### src/rtl/asip_hazard_ctrl.sv
// Hazard and forwarding controller: in-flight table, load-use/branch stalls, forwarding selects.
// Forwarding is compiled in only when the macro ASIP_HAZARD_FWD_EN is defined.
module asip_hazard_ctrl #(
    parameter int STAGES     = 3,
    parameter int REG_AW     = 4,
    parameter int LOAD_STAGE = 2,
    parameter int CNT_W      = 16
) (
    input  logic                        clk,
    input  logic                        rst,
    input  logic                        id_valid,
    input  logic [REG_AW-1:0]           id_ra1,
    input  logic [REG_AW-1:0]           id_ra2,
    input  logic                        id_use1,
    input  logic                        id_use2,
    input  logic [REG_AW-1:0]           id_wa,
    input  logic                        id_reg_write,
    input  logic                        id_mem_to_reg,
    input  logic                        id_branch,
    output logic                        stall_f,
    output logic                        stall_d,
    output logic                        bubble_e,
    output logic [$clog2(STAGES+1)-1:0] fwd_a,
    output logic [$clog2(STAGES+1)-1:0] fwd_b,
    output logic [CNT_W-1:0]            lu_stall_cnt,
    output logic [CNT_W-1:0]            br_stall_cnt
);

    localparam int FW = $clog2(STAGES + 1);

`ifdef ASIP_HAZARD_FWD_EN
    localparam bit FWD_EN = 1'b1;
`else
    localparam bit FWD_EN = 1'b0;
`endif

    logic [STAGES:1]   t_valid;
    logic [STAGES:1]   t_rw;
    logic [STAGES:1]   t_ld;
    logic [STAGES:1]   t_br;
    logic [REG_AW-1:0] t_wa [1:STAGES];

    logic [FW-1:0] hit_a;
    logic [FW-1:0] hit_b;
    logic          ld_a;
    logic          ld_b;
    logic          haz_a;
    logic          haz_b;
    logic          lu_stall;
    logic          br_in_table;
    logic          br_hold;

    // Scan oldest to youngest so the youngest matching writer is the one left standing.
    always_comb begin
        hit_a = '0;
        hit_b = '0;
        ld_a  = 1'b0;
        ld_b  = 1'b0;
        for (int k = STAGES; k >= 1; k--) begin
            if (id_use1 && t_valid[k] && t_rw[k] && t_wa[k] == id_ra1) begin
                hit_a = FW'(k);
                ld_a  = t_ld[k];
            end
            if (id_use2 && t_valid[k] && t_rw[k] && t_wa[k] == id_ra2) begin
                hit_b = FW'(k);
                ld_b  = t_ld[k];
            end
        end
    end

    // Without forwarding, only the final stage has written the register file in time.
    always_comb begin
        haz_a = (hit_a != '0) &&
                (FWD_EN ? (ld_a && hit_a < FW'(LOAD_STAGE)) : (hit_a < FW'(STAGES)));
        haz_b = (hit_b != '0) &&
                (FWD_EN ? (ld_b && hit_b < FW'(LOAD_STAGE)) : (hit_b < FW'(STAGES)));
        lu_stall    = !rst && id_valid && (haz_a || haz_b);
        br_in_table = |(t_valid & t_br);
        br_hold     = !rst && (br_in_table || (id_valid && id_branch));
        stall_f     = lu_stall || br_hold;
        stall_d     = lu_stall;
        bubble_e    = lu_stall || (!rst && br_in_table);
        fwd_a       = (FWD_EN && !rst) ? hit_a : '0;
        fwd_b       = (FWD_EN && !rst) ? hit_b : '0;
    end

    always_ff @(posedge clk) begin
        if (rst) begin
            t_valid      <= '0;
            t_rw         <= '0;
            t_ld         <= '0;
            t_br         <= '0;
            for (int k = 1; k <= STAGES; k++) t_wa[k] <= '0;
            lu_stall_cnt <= '0;
            br_stall_cnt <= '0;
        end else begin
            for (int k = 2; k <= STAGES; k++) begin
                t_valid[k] <= t_valid[k-1];
                t_rw[k]    <= t_rw[k-1];
                t_ld[k]    <= t_ld[k-1];
                t_br[k]    <= t_br[k-1];
                t_wa[k]    <= t_wa[k-1];
            end
            t_valid[1] <= id_valid && !bubble_e;
            t_rw[1]    <= id_reg_write;
            t_ld[1]    <= id_mem_to_reg;
            t_br[1]    <= id_branch;
            t_wa[1]    <= id_wa;
            if (lu_stall && lu_stall_cnt != '1)
                lu_stall_cnt <= lu_stall_cnt + CNT_W'(1);
            if (br_hold && !lu_stall && br_stall_cnt != '1)
                br_stall_cnt <= br_stall_cnt + CNT_W'(1);
        end
    end

endmodule

### config.mk
export PLATFORM = ihp-sg13g2
export DESIGN_NAME = asip_hazard_ctrl
export DESIGN_NICKNAME = d
export VERILOG_FILES = /design/src/rtl/asip_hazard_ctrl.sv
export SDC_FILE = /design/constraint.sdc
export NUM_CORES = 1
export LEC_CHECK = 0
export ABC_AREA = 1
export BUFFER_PORTS_ARGS = -buffer_cell sg13g2_buf_4
export CORE_UTILIZATION = 45
export CTS_BUF_LIST = sg13g2_buf_16
export CTS_CLUSTER_SIZE = 7
export DETAILED_ROUTE_END_ITERATION = 8
export PLACE_DENSITY = 0.68
export SETUP_SLACK_MARGIN = 0.3
export SLEW_MARGIN = 20
export SYNTH_ARGS = -nofsm -noshare
export SYNTH_HDL_FRONTEND = slang
export SYNTH_SLANG_ARGS = --single-unit
### constraint.sdc
create_clock -name clk -period 2.9 [get_ports clk]
set_clock_uncertainty 0.2 [all_clocks]
set_input_delay 0.87 -clock clk [delete_from_list [all_inputs] [get_ports clk]]
set_output_delay 0.87 -clock clk [all_outputs]
set_load 0.02 [all_outputs]
==> results.py, run 1 <==
metrics = {
    "floorplan": {
        "initial_utilization": 0.460,
        "fp.coreArea_sq_um": 10600,
        "die_area_sq_um": 19300,
        "die_w_microns": 139,
        "ios": 59,
        "num_rows": 27,
        "dieHeight_microns": 139,
        "taps": 0,
    },
    "sta": {
        "drv_fanout": 0,
        "tightest_slew_ns": 0.250,
        "rsz0062_at_grt": "true",
        "maxSlewHeadroom": 0.900,
        "finalSetupViolations": 0,
        "fmax_mhz": 369,
        "fin_crit_ns": 2.71,
        "hold_viol_final": 0,
        "final.setup.tns_ns": 0,
        "drv_slew": 0,
        "fin_crit_sh": 0.936,
    },
    "cts": {
        "clockRootBuffer": "buf_16",
        "h-tree-depth": 3,
        "clkSinkCount": 48,
        "tritoncts": "built",
        "cts_buffer_depth": 2,
        "clkTransAtPathRegs_ns": 0.02,
        "cts_made_buffers": 9,
        "clk_latency_ns": 0.16,
    },
    "pwr": {
        "max-vdd-ir-drop_uv": 4310,
        "pwr-share-clk": 0.380,
        "p_leak_nw": 295,
        "power.density_nw_per_um2": 260,
        "combPwrFrac": 0.069,
        "switching_share": 0.159,
        "seqPwrFrac": 0.552,
        "internal-power_mw": 1.43,
        "p_sw_mw": 0.270,
    },
    "placement": {
        "post-place-cells": 429,
        "port_buffers": 53,
        "hpwl_microns": 6670,
        "place.gp.congestion": 0.482,
    },
    "worst_setup_path": {
        "r2r-start": "br_stall_cnt[0]$_SDFFE_PP0P_",
        "start_kind": "input pin",
        "endpoint_kind": "primary output",
        "rrSetupSlack_ns": 0.61,
        "r2r_end": "br_stall_cnt[3]$_SDFFE_PP0P_",
        "cp_max_fo": 4,
        "ff2ff_path_depth": 12,
        "critPathRequiredTime_ns": 1.83,
        "cp_data_arrival_time_ns": 1.64,
        "critical_path_class": "in2out",
    },
    "logic_synthesis": {
        "synth_comb_area_leader": "simple AND/OR/NAND/NOR gates",
        "yosysTopAreaCellShare": 0.483,
        "syn_area_per_cell_sq_um": 15.0,
        "synth_cells": 325,
        "yosysWarnings": 2,
        "synthTopCellsByArea": "dfrbpq_1 48%, xnor2_1 8.6%, nand3_1 7.8%",
        "synthDistinctLibCells": 25,
        "synth-simple-area-share": 0.307,
        "synth_compound_area_frac": 0.0488,
        "syn_area_sq_um": 4870,
        "synthMuxAreaShare": 0,
        "synthFlopType": "dfrbpq_1",
        "yosys_register_bits": 48,
        "synthXorXnorAreaFrac": 0.0984,
        "yosysSeqAreaShare": 0.483,
        "yosys.area.top_type": "dfrbpq_1",
    },
    "cells_and_area": {
        "diodes": 0,
        "final_common_cell": "buf_4",
        "finalNonFillerCells": 446,
        "nFillCells": 555,
        "fin_nets": 468,
        "area_delta_synth_final_pct": 34.5,
        "final_cell_mix": "51 x buf_4, 50 x nor2_1, 48 x dfrbpq_1, 48 x tiehi, 42 x nand3_1",
        "drive_above_1_share": 0.184,
    },
    "routing": {
        "wl_per_cell_microns": 19.4,
        "drt_pass1_iterations": 4,
        "drc": 0,
        "final_antenna_net_count": 0,
        "vias_per_cell": 4.99,
        "drt_iter0_drc": 145,
        "routed_wl_microns": 8640,
        "vias": 2225,
    },
    "global_routing": {
        "grt_max_degree": 9,
        "antenna_found_initial": 0,
        "grt_pass1_vias": 2253,
        "grt_pass1_wl_microns": 14100,
        "overflow": 0,
        "grt_usage": 0.0648,
    },
    "run_status": {
        "status": "finished, final reports clean",
    },
    "worst_hold_path": {
        "hold_class": "reg2reg",
        "min_path_cells": 1,
        "hp-start": "t_rw[1]$_SDFF_PP0_",
        "hold_end": "t_rw[2]$_SDFF_PP0_",
    },
    "run": {
        "drv_cap": 0,
    },
}
## sequential cells by signal, summed over array words and instances (netlist names)
register	flops
t_br	3
lu_stall_cnt	16
t_valid	3
br_stall_cnt	16
t_rw	2
t_wa	8
## power groups by stage
stage / sequential (mW) / clock (mW) / combinational [mW]
5_1_grt: 0.940 / 0.684 / 0.130
4_1_cts: 0.938 / 0.655 / 0.117
3_5_place_dp: 0.944 / 0 / 0.112
3_3_place_gp: 0.944 / 0 / 0.110
2_1_floorplan: 0.949 / 0 / 0.0615
6_report: 0.938 / 0.645 / 0.117
## routing by layer
| layer | GRT usage | vias to the layer above | share of wire | routed length [microns] |
|---|---|---|---|---|
| Metal1 | - | 1277 | - | - |
| Metal2 | 0.181 | 924 | 0.58 | 5050 |
| Metal4 | 0 | 2 | 0.012 | 107 |
| Metal3 | 0.0899 | 22 | 0.40 | 3470 |
| Metal5 | 0 | - | 0.00081 | 7 |
## stage by stage
stage / utilization / hold slack, ns / total power [mW] / worst slack (ns) / instance area, sq um
after detailed placement: 0.565 / 0.0653 / 1.06 / 0.128 / 5980
after global routing: 0.619 / 0.0803 / 1.75 / 0.108 / 6550
after CTS: 0.612 / 0.0720 / 1.71 / 0.163 / 6480
final: 0.619 / 0.0700 / 1.70 / 0.186 / 6550
after global placement: 0.565 / 0.0614 / 1.05 / 0.129 / 5980
after floorplan: - / 0.0569 / 1.01 / 0.176 / 5280
## cells in the mapped netlist, types with 4 or more instances
| master | instances |
|---|---|
| nand2_2 | 5 |
| xor2_1 | 4 |
| nor2_1 | 50 |
| nand2_1 | 40 |
| nor2b_1 | 15 |
| nand4_1 | 7 |
| inv_1 | 27 |
| o21ai_1 | 8 |
| dfrbpq_1 | 48 |
| xnor2_1 | 29 |
| nand3_1 | 42 |
| nor3_2 | 6 |
| buf_1 | 9 |
| a21oi_1 | 14 |
| buf_4 | 5 |
| nand2b_1 | 5 |
## worst max-delay path by stage
stage / cells past startpoint / start / slack (ns) / end
floorplan: 8 / id_ra1[1] / 0.18 / stall_f
global placement: 8 / id_ra2[3] / 0.13 / stall_d
detailed placement: 8 / id_ra2[3] / 0.13 / stall_d
CTS: 8 / id_ra1[1] / 0.16 / stall_f
global route: 8 / id_ra2[3] / 0.11 / stall_f
finish: 7 / id_ra1[3] / 0.19 / stall_f
## worst max-delay path: stages
cell and delay [ns]:
buf_4 0.06, xor2_1 0.11, nor4_2 0.15, a22oi_1 0.11
a21oi_2 0.14, nand2b_2 0.13, buf_8 0.08
## cell type report
| cell class | instances | area, sq um | share of cell area |
|---|---|---|---|
| flip-flops and latches | 48 | 2350 | 0.359 |
| multi-input cells | 233 | 2260 | 0.346 |
| inverters | 28 | 156 | 0.0238 |
| tie cells | 52 | 377 | 0.0576 |
| clock buffers | 9 | 408 | 0.0623 |
| repair buffers | 76 | 992 | 0.152 |
## what timing repair did
| item | CTS | global route |
|---|---|---|
| pin swaps | 2 | 4 |
| setup endpoints to repair | 3 | 14 |
| resized for setup | 7 | 2 |
| setup buffers | 1 | 7 |
| hold buffers | 0 | 0 |
| hold endpoints to repair | 0 | 0 |
## kinds of logic after synthesis
| group | after synthesis |
|---|---|
| other | 2 |
| AO/OA/AOI/OAI | 25 |
| XOR/XNOR | 33 |
| buffers and inverters | 42 |
| flip-flops | 48 |
| AND/OR/NAND/NOR | 175 |
Power figures use the tool's default switching activity.
==> inputs of run 2 (changes only) <==
--- a/config.mk
+++ b/config.mk
@@ -7,6 +7,7 @@
 export LEC_CHECK = 0
 export ABC_AREA = 1
 export BUFFER_PORTS_ARGS = -buffer_cell sg13g2_buf_4
+export CORE_ASPECT_RATIO = 1.75
 export CORE_UTILIZATION = 45
 export CTS_BUF_LIST = sg13g2_buf_16
 export CTS_CLUSTER_SIZE = 7
==> run 2 against run 1 <==
Sequential power is essentially flat. Clock power shrank 0.9%. Hold slack lost 0.0033 ns. Die area grew 1.5%. Via count grew 0.63%. Wire length shrank 0.12%. Final cell count shrank 0.67%. Largest power group unchanged.
==> results.py, run 2 (synthesis results as in run 1) <==
metrics = {
    "sta": {
        "fmax_mhz": 367,
        "tightest_slew_ns": 0.259,
        "drv_slew": 0,
        "rsz0062_at_grt": "true",
        "drv_fanout": 0,
        "hold_viol_final": 0,
        "final.setup.tns_ns": 0,
        "setup_ws_ns": 0.172,
        "fin_crit_sh": 0.941,
        "finalSetupViolations": 0,
        "maxSlewHeadroom": 0.897,
        "fin_crit_ns": 2.73,
    },
    "placement": {
        "place.gp.congestion": 0.485,
        "hpwl_microns": 6770,
        "placed_area_sq_um": 5990,
        "port_buffers": 53,
        "preCtsSetupSlack_ns": 0.111,
    },
    "cts": {
        "cts_made_buffers": 9,
        "clkTransAtPathRegs_ns": 0.02,
        "tritoncts": "built",
        "clkSinkCount": 48,
        "cts_buffer_depth": 2,
        "clk_latency_ns": 0.16,
        "clockRootBuffer": "buf_16",
        "ctsHoldBuffers": 0,
        "h-tree-depth": 3,
    },
    "cells_and_area": {
        "fin_nets": 465,
        "area_delta_synth_final_pct": 34.0,
        "drive_above_1_share": 0.190,
        "diodes": 0,
        "seqCellArea_sq_um": 2350,
        "final_area_sq_um": 6520,
        "nFillCells": 596,
        "top_regs": "br_stall_cnt x16, lu_stall_cnt x16, t_wa x8",
        "utilization": 0.613,
        "multi_input_area_sq_um": 2250,
        "final_cell_mix": "49 x nor2_1, 49 x buf_4, 48 x dfrbpq_1, 48 x tiehi, 42 x nand3_1",
    },
    "worst_setup_path": {
        "crit_slowest_cell": "nor4_2",
        "r2r-start": "br_stall_cnt[0]$_SDFFE_PP0P_",
        "endpoint_kind": "primary output",
        "cp_data_arrival_time_ns": 1.66,
        "r2r_end": "br_stall_cnt[3]$_SDFFE_PP0P_",
        "ff2ff_path_depth": 11,
        "start_kind": "input pin",
        "critPathTopFamily": "simple AND/OR/NAND/NOR gates",
        "worstPathCellList": "buf_16 > nor2b_2 > nor4_2 > nand4_1 > and2_1 > a21oi_2 > nand2b_1 > buf_8",
        "cp_num_buf_inv": 2,
        "rrSetupSlack_ns": 0.61,
        "critPathRequiredTime_ns": 1.83,
        "cp_max_fo": 4,
        "slowest_delay_ns": 0.13,
        "critical_path_class": "in2out",
    },
    "pwr": {
        "pwr-share-clk": 0.377,
        "p_leak_nw": 293,
        "seqPwrFrac": 0.553,
        "power.density_nw_per_um2": 260,
        "internal-power_mw": 1.43,
        "p_sw_mw": 0.265,
        "max-vdd-ir-drop_uv": 4310,
        "power_mw": 1.70,
        "combPwrFrac": 0.070,
        "switching_share": 0.156,
    },
    "routing": {
        "drt_pass1_iterations": 4,
        "wl_metal2_microns": 5400,
        "dr_wl_metal4_microns": 162,
        "wl_per_cell_microns": 19.5,
        "vias": 2239,
        "drc": 0,
        "routed_wl_microns": 8630,
        "wl_metal3_microns": 3070,
        "drt_iter0_drc": 162,
        "final_antenna_net_count": 0,
        "vias_per_cell": 5.05,
    },
    "worst_hold_path": {
        "hold_class": "reg2reg",
        "min_path_cells": 1,
        "hp-start": "t_br[2]$_SDFF_PP0_",
        "hold_end": "t_br[3]$_SDFF_PP0_",
    },
    "global_routing": {
        "grt_pass1_wl_microns": 13800,
        "antenna_found_initial": 0,
        "grt_pass1_vias": 2214,
        "overflow": 0,
        "grt_usage": 0.0633,
        "grt_max_degree": 9,
    },
    "floorplan": {
        "num_rows": 36,
        "dieHeight_microns": 173,
        "ios": 59,
        "initial_utilization": 0.457,
        "taps": 0,
        "die_area_sq_um": 19600,
        "fp.coreArea_sq_um": 10600,
        "die_w_microns": 114,
    },
    "run_status": {
        "status": "finished, final reports clean",
    },
    "run": {
        "drv_cap": 0,
    },
}
run 2: cell types whose count changed in the layout (fill, tap and decap cells not counted), sizes merged:
cell,delta
buf,-3
run 2: area by class of cell:
type / instances / area share
Inverter: 28 / 0.0239
Sequential cell: 48 / 0.360
Multi-Input combinational cell: 233 / 0.345
Timing Repair Buffer: 73 / 0.150
Tie cell: 52 / 0.0578
Clock buffer: 9 / 0.0626
run 2: through the flow:
stage	std cells	hold slack (ns)
CTS	442	0.0723
finish	443	0.0667
global route	443	0.0911
floorplan	375	0.0569
detailed placement	430	0.0649
global placement	430	0.0671
run 2: timing repair:
item                       4_1_cts  5_1_grt
setup endpoints to repair        3       18
setup buffers                    3        1
gates resized for setup          7        4
pin swaps                        2        3
run 2: worst max-delay path by stage:
stage                   start       end  slack (ns)  cells after the start
finish              id_ra1[1]   stall_f        0.17                      8
CTS                 id_ra1[3]   stall_f        0.18                      7
global placement    id_ra1[1]   stall_f        0.12                      8
detailed placement  id_ra1[1]   stall_f        0.11                      8
floorplan           id_ra1[1]   stall_f        0.18                      8
global route        id_ra1[1]  bubble_e        0.12                      9
run 2: power groups by stage:
stage	clock, mW	combinational, mW	sequential, mW
4_1_cts	0.652	0.118	0.938
5_1_grt	0.674	0.133	0.940
3_3_place_gp	0	0.113	0.944
6_report	0.639	0.119	0.938
3_5_place_dp	0	0.114	0.944
2_1_floorplan	0	0.0615	0.949
run 2: metal layers:
metal   global-route usage  vias to the layer above  share of wire
Metal3              0.0765                       41           0.36
Metal5                   0                        -              0
Metal4                   0                        0          0.019
Metal1                   -                     1279              -
Metal2               0.190                      919           0.63
==> inputs of run 3 (changes only) <==
--- a/config.mk
+++ b/config.mk
@@ -5,15 +5,15 @@
 export SDC_FILE = /design/constraint.sdc
 export NUM_CORES = 1
 export LEC_CHECK = 0
-export ABC_AREA = 1
+export ABC_AREA = 0
 export BUFFER_PORTS_ARGS = -buffer_cell sg13g2_buf_4
-export CORE_ASPECT_RATIO = 1.75
+export CORE_ASPECT_RATIO = 0.8
 export CORE_UTILIZATION = 45
 export CTS_BUF_LIST = sg13g2_buf_16
 export CTS_CLUSTER_SIZE = 7
 export DETAILED_ROUTE_END_ITERATION = 8
-export PLACE_DENSITY = 0.68
-export SETUP_SLACK_MARGIN = 0.3
+export PLACE_DENSITY = 0.69
+export SETUP_SLACK_MARGIN = 0.5
 export SLEW_MARGIN = 20
 export SYNTH_ARGS = -nofsm -noshare
 export SYNTH_HDL_FRONTEND = slang
==> run 3 against run 2 <==
The flow now finishes with violations (negative setup slack). Die area shrank 2.0%. Via count grew 6.6%. Sequential power shrank 2.5%. Hold slack gained 0.0052 ns. Critical path type is now in2reg.
==> results.py, run 3 <==
metrics = {
    "cells_and_area": {
        "final_cell_mix": "48 x dfrbpq_1, 48 x tiehi, 45 x buf_4, 41 x buf_1, 24 x nor2b_1",
        "finalNonFillerCells": 433,
        "diodes": 0,
        "area_delta_synth_final_pct": 39.6,
        "fin_nets": 455,
        "top_regs": "br_stall_cnt x16, lu_stall_cnt x16, t_wa x8",
        "drive_above_1_share": 0.176,
        "final_area_sq_um": 6730,
    },
    "pwr": {
        "max-vdd-ir-drop_uv": 4100,
        "p_leak_nw": 280,
        "p_sw_mw": 0.237,
        "power.density_nw_per_um2": 244,
        "pwr-share-clk": 0.393,
        "internal-power_mw": 1.40,
        "switching_share": 0.145,
        "power_mw": 1.64,
        "seqPwrFrac": 0.558,
        "combPwrFrac": 0.049,
    },
    "sta": {
        "final.setup.tns_ns": -0.0867,
        "drv_slew": 0,
        "fin_crit_ns": 2.99,
        "drv_fanout": 0,
        "finalSetupViolations": 1,
        "tightest_slew_ns": 0.350,
        "hold_viol_final": 0,
        "setup_ws_ns": -0.0867,
        "fmax_mhz": 335,
        "fin_crit_sh": 1.03,
        "maxSlewHeadroom": 0.860,
        "rsz0062_at_grt": "true",
    },
    "floorplan": {
        "taps": 0,
        "ios": 59,
        "die_area_sq_um": 19200,
        "dieHeight_microns": 128,
        "fp.coreArea_sq_um": 10500,
        "die_w_microns": 151,
        "num_rows": 24,
        "initial_utilization": 0.461,
    },
    "placement": {
        "placed_area_sq_um": 5940,
        "post-place-cells": 395,
        "port_buffers": 53,
        "hpwl_microns": 7000,
        "preCtsSetupSlack_ns": 0.0689,
        "place.gp.congestion": 0.474,
    },
    "global_routing": {
        "grt_pass1_vias": 2370,
        "grt_max_degree": 9,
        "metal2_usage": 0.181,
        "overflow": 0,
        "grt_usage": 0.0689,
        "antenna_found_initial": 0,
        "grt_most_used_layer": "Metal2",
        "grt_pass1_wl_microns": 14900,
        "use_metal3": 0.104,
        "metal4_usage": 0,
    },
    "worst_setup_path": {
        "critical_path_class": "in2reg",
        "cp_max_fo": 2,
        "endpoint_kind": "register",
        "cp_data_arrival_time_ns": 2.83,
        "critPathRequiredTime_ns": 2.74,
        "start_kind": "input pin",
        "rrSetupSlack_ns": 0.45,
    },
    "logic_synthesis": {
        "yosysMostFrequentCell": "dfrbpq_1",
        "syn_area_sq_um": 4820,
        "yosysWarnings": 2,
        "synthFlopType": "dfrbpq_1",
        "synth_common_cells": "48 x dfrbpq_1, 26 x nor2b_1, 21 x nand4_1",
        "yosys.area.top_type": "dfrbpq_1",
        "yosys_register_bits": 48,
        "synth_cells": 294,
        "synthDistinctLibCells": 34,
        "synthTopCellsByArea": "dfrbpq_1 49%, nor2b_1 4.9%, nand4_1 4.7%",
        "yosysTopAreaCellShare": 0.488,
        "syn_area_per_cell_sq_um": 16.4,
        "yosysSeqAreaShare": 0.488,
    },
    "cts": {
        "cts_made_buffers": 9,
        "ctsHoldBuffers": 0,
        "clkTransAtPathRegs_ns": 0.02,
        "clk_latency_ns": 0.16,
        "h-tree-depth": 3,
        "clockRootBuffer": "buf_16",
        "tritoncts": "built",
        "cts_buffer_depth": 2,
        "clkSinkCount": 48,
    },
    "routing": {
        "wl_per_cell_microns": 21.9,
        "drc": 0,
        "drt_iter0_drc": 100,
        "drt_pass1_iterations": 4,
        "vias": 2386,
        "vias_per_cell": 5.51,
        "final_antenna_net_count": 0,
        "routed_wl_microns": 9480,
    },
    "run_status": {
        "violations": "negative setup slack",
        "status": "finished, violations left",
    },
    "worst_hold_path": {
        "hold_class": "reg2reg",
    },
    "run": {
        "drv_cap": 0,
    },
}
==> run 3: repair_timing <==
item | 4_1_cts | 5_1_grt
pin swaps | 6 | 5
setup buffers | 25 | 4
resized for setup | 12 | 10
endpoints found under the setup margin | 4 | 11
==> run 3: metrics by stage <==
stage	hold slack, ns	util
2_1_floorplan	0.0571	-
3_3_place_gp	0.0601	0.568
3_5_place_dp	0.0660	0.568
4_1_cts	0.0715	0.634
5_1_grt	0.0805	0.644
6_report	0.0719	0.644
==> run 3: final cells by class <==
class | count | area, sq um
Sequential cell | 48 | 2350
Multi-Input combinational cell | 213 | 2260
Inverter | 13 | 76.2
Clock buffer | 9 | 408
Timing Repair Buffer | 98 | 1250
Fill cell | 523 | 3720
Tie cell | 52 | 377
==> run 3: power by group through the flow <==
stage               Clock [mW]  Sequential, mW  Combinational (mW)
floorplan                    0           0.920              0.0419
global route             0.677           0.916              0.0877
global placement             0           0.921              0.0651
CTS                      0.654           0.915              0.0753
detailed placement           0           0.922              0.0661
finish                   0.644           0.915              0.0800
==> run 3: cells by family (layout without fill, tap and decap cells) <==
kind of cell	after synthesis	after routing	synth area share
compound gates	44	44	0.0873
xor+xnor	16	16	0.0482
buf+inv	31	120	0.0444
flops	48	48	0.488
mux	11	11	0.0414
other cells	2	52	0.00301
simple gates	142	142	0.288
==> run 3: critical path, cell delays in order <==
cell and delay (ns):
buf_16 0.05, xor2_1 0.12, nor3_2 0.07, a22oi_1 0.13, a21o_1 0.16, nand3_1 0.11
buf_1 0.10, buf_1 0.07, buf_1 0.07, buf_1 0.07, buf_1 0.07, buf_1 0.07
buf_1 0.07, buf_1 0.07, buf_1 0.06, buf_1 0.07, buf_1 0.07, buf_1 0.06
buf_1 0.06, buf_1 0.06, buf_1 0.06, buf_1 0.06, buf_1 0.06, buf_1 0.06
buf_1 0.06, nor2_1 0.04
==> run 3: final timing paths <==
| path | startpoint | end | cells after the start |
|---|---|---|---|
| worst max-delay path | id_ra1[3] | t_valid[1]$_SDFF_PP0_ | 26 |
| worst min-delay path | t_br[2]$_SDFF_PP0_ | t_br[3]$_SDFF_PP0_ | 1 |
| worst max register to register | t_wa[0][5]$_SDFF_PP0_ | t_valid[1]$_SDFF_PP0_ | 25 |
| worst min register to register | t_br[2]$_SDFF_PP0_ | t_br[3]$_SDFF_PP0_ | 1 |
==> run 3: layer usage <==
layer	up-vias	routed length, microns
Metal1	1293	-
Metal5	-	0
Metal3	52	3970
Metal2	1041	5330
Metal4	0	184
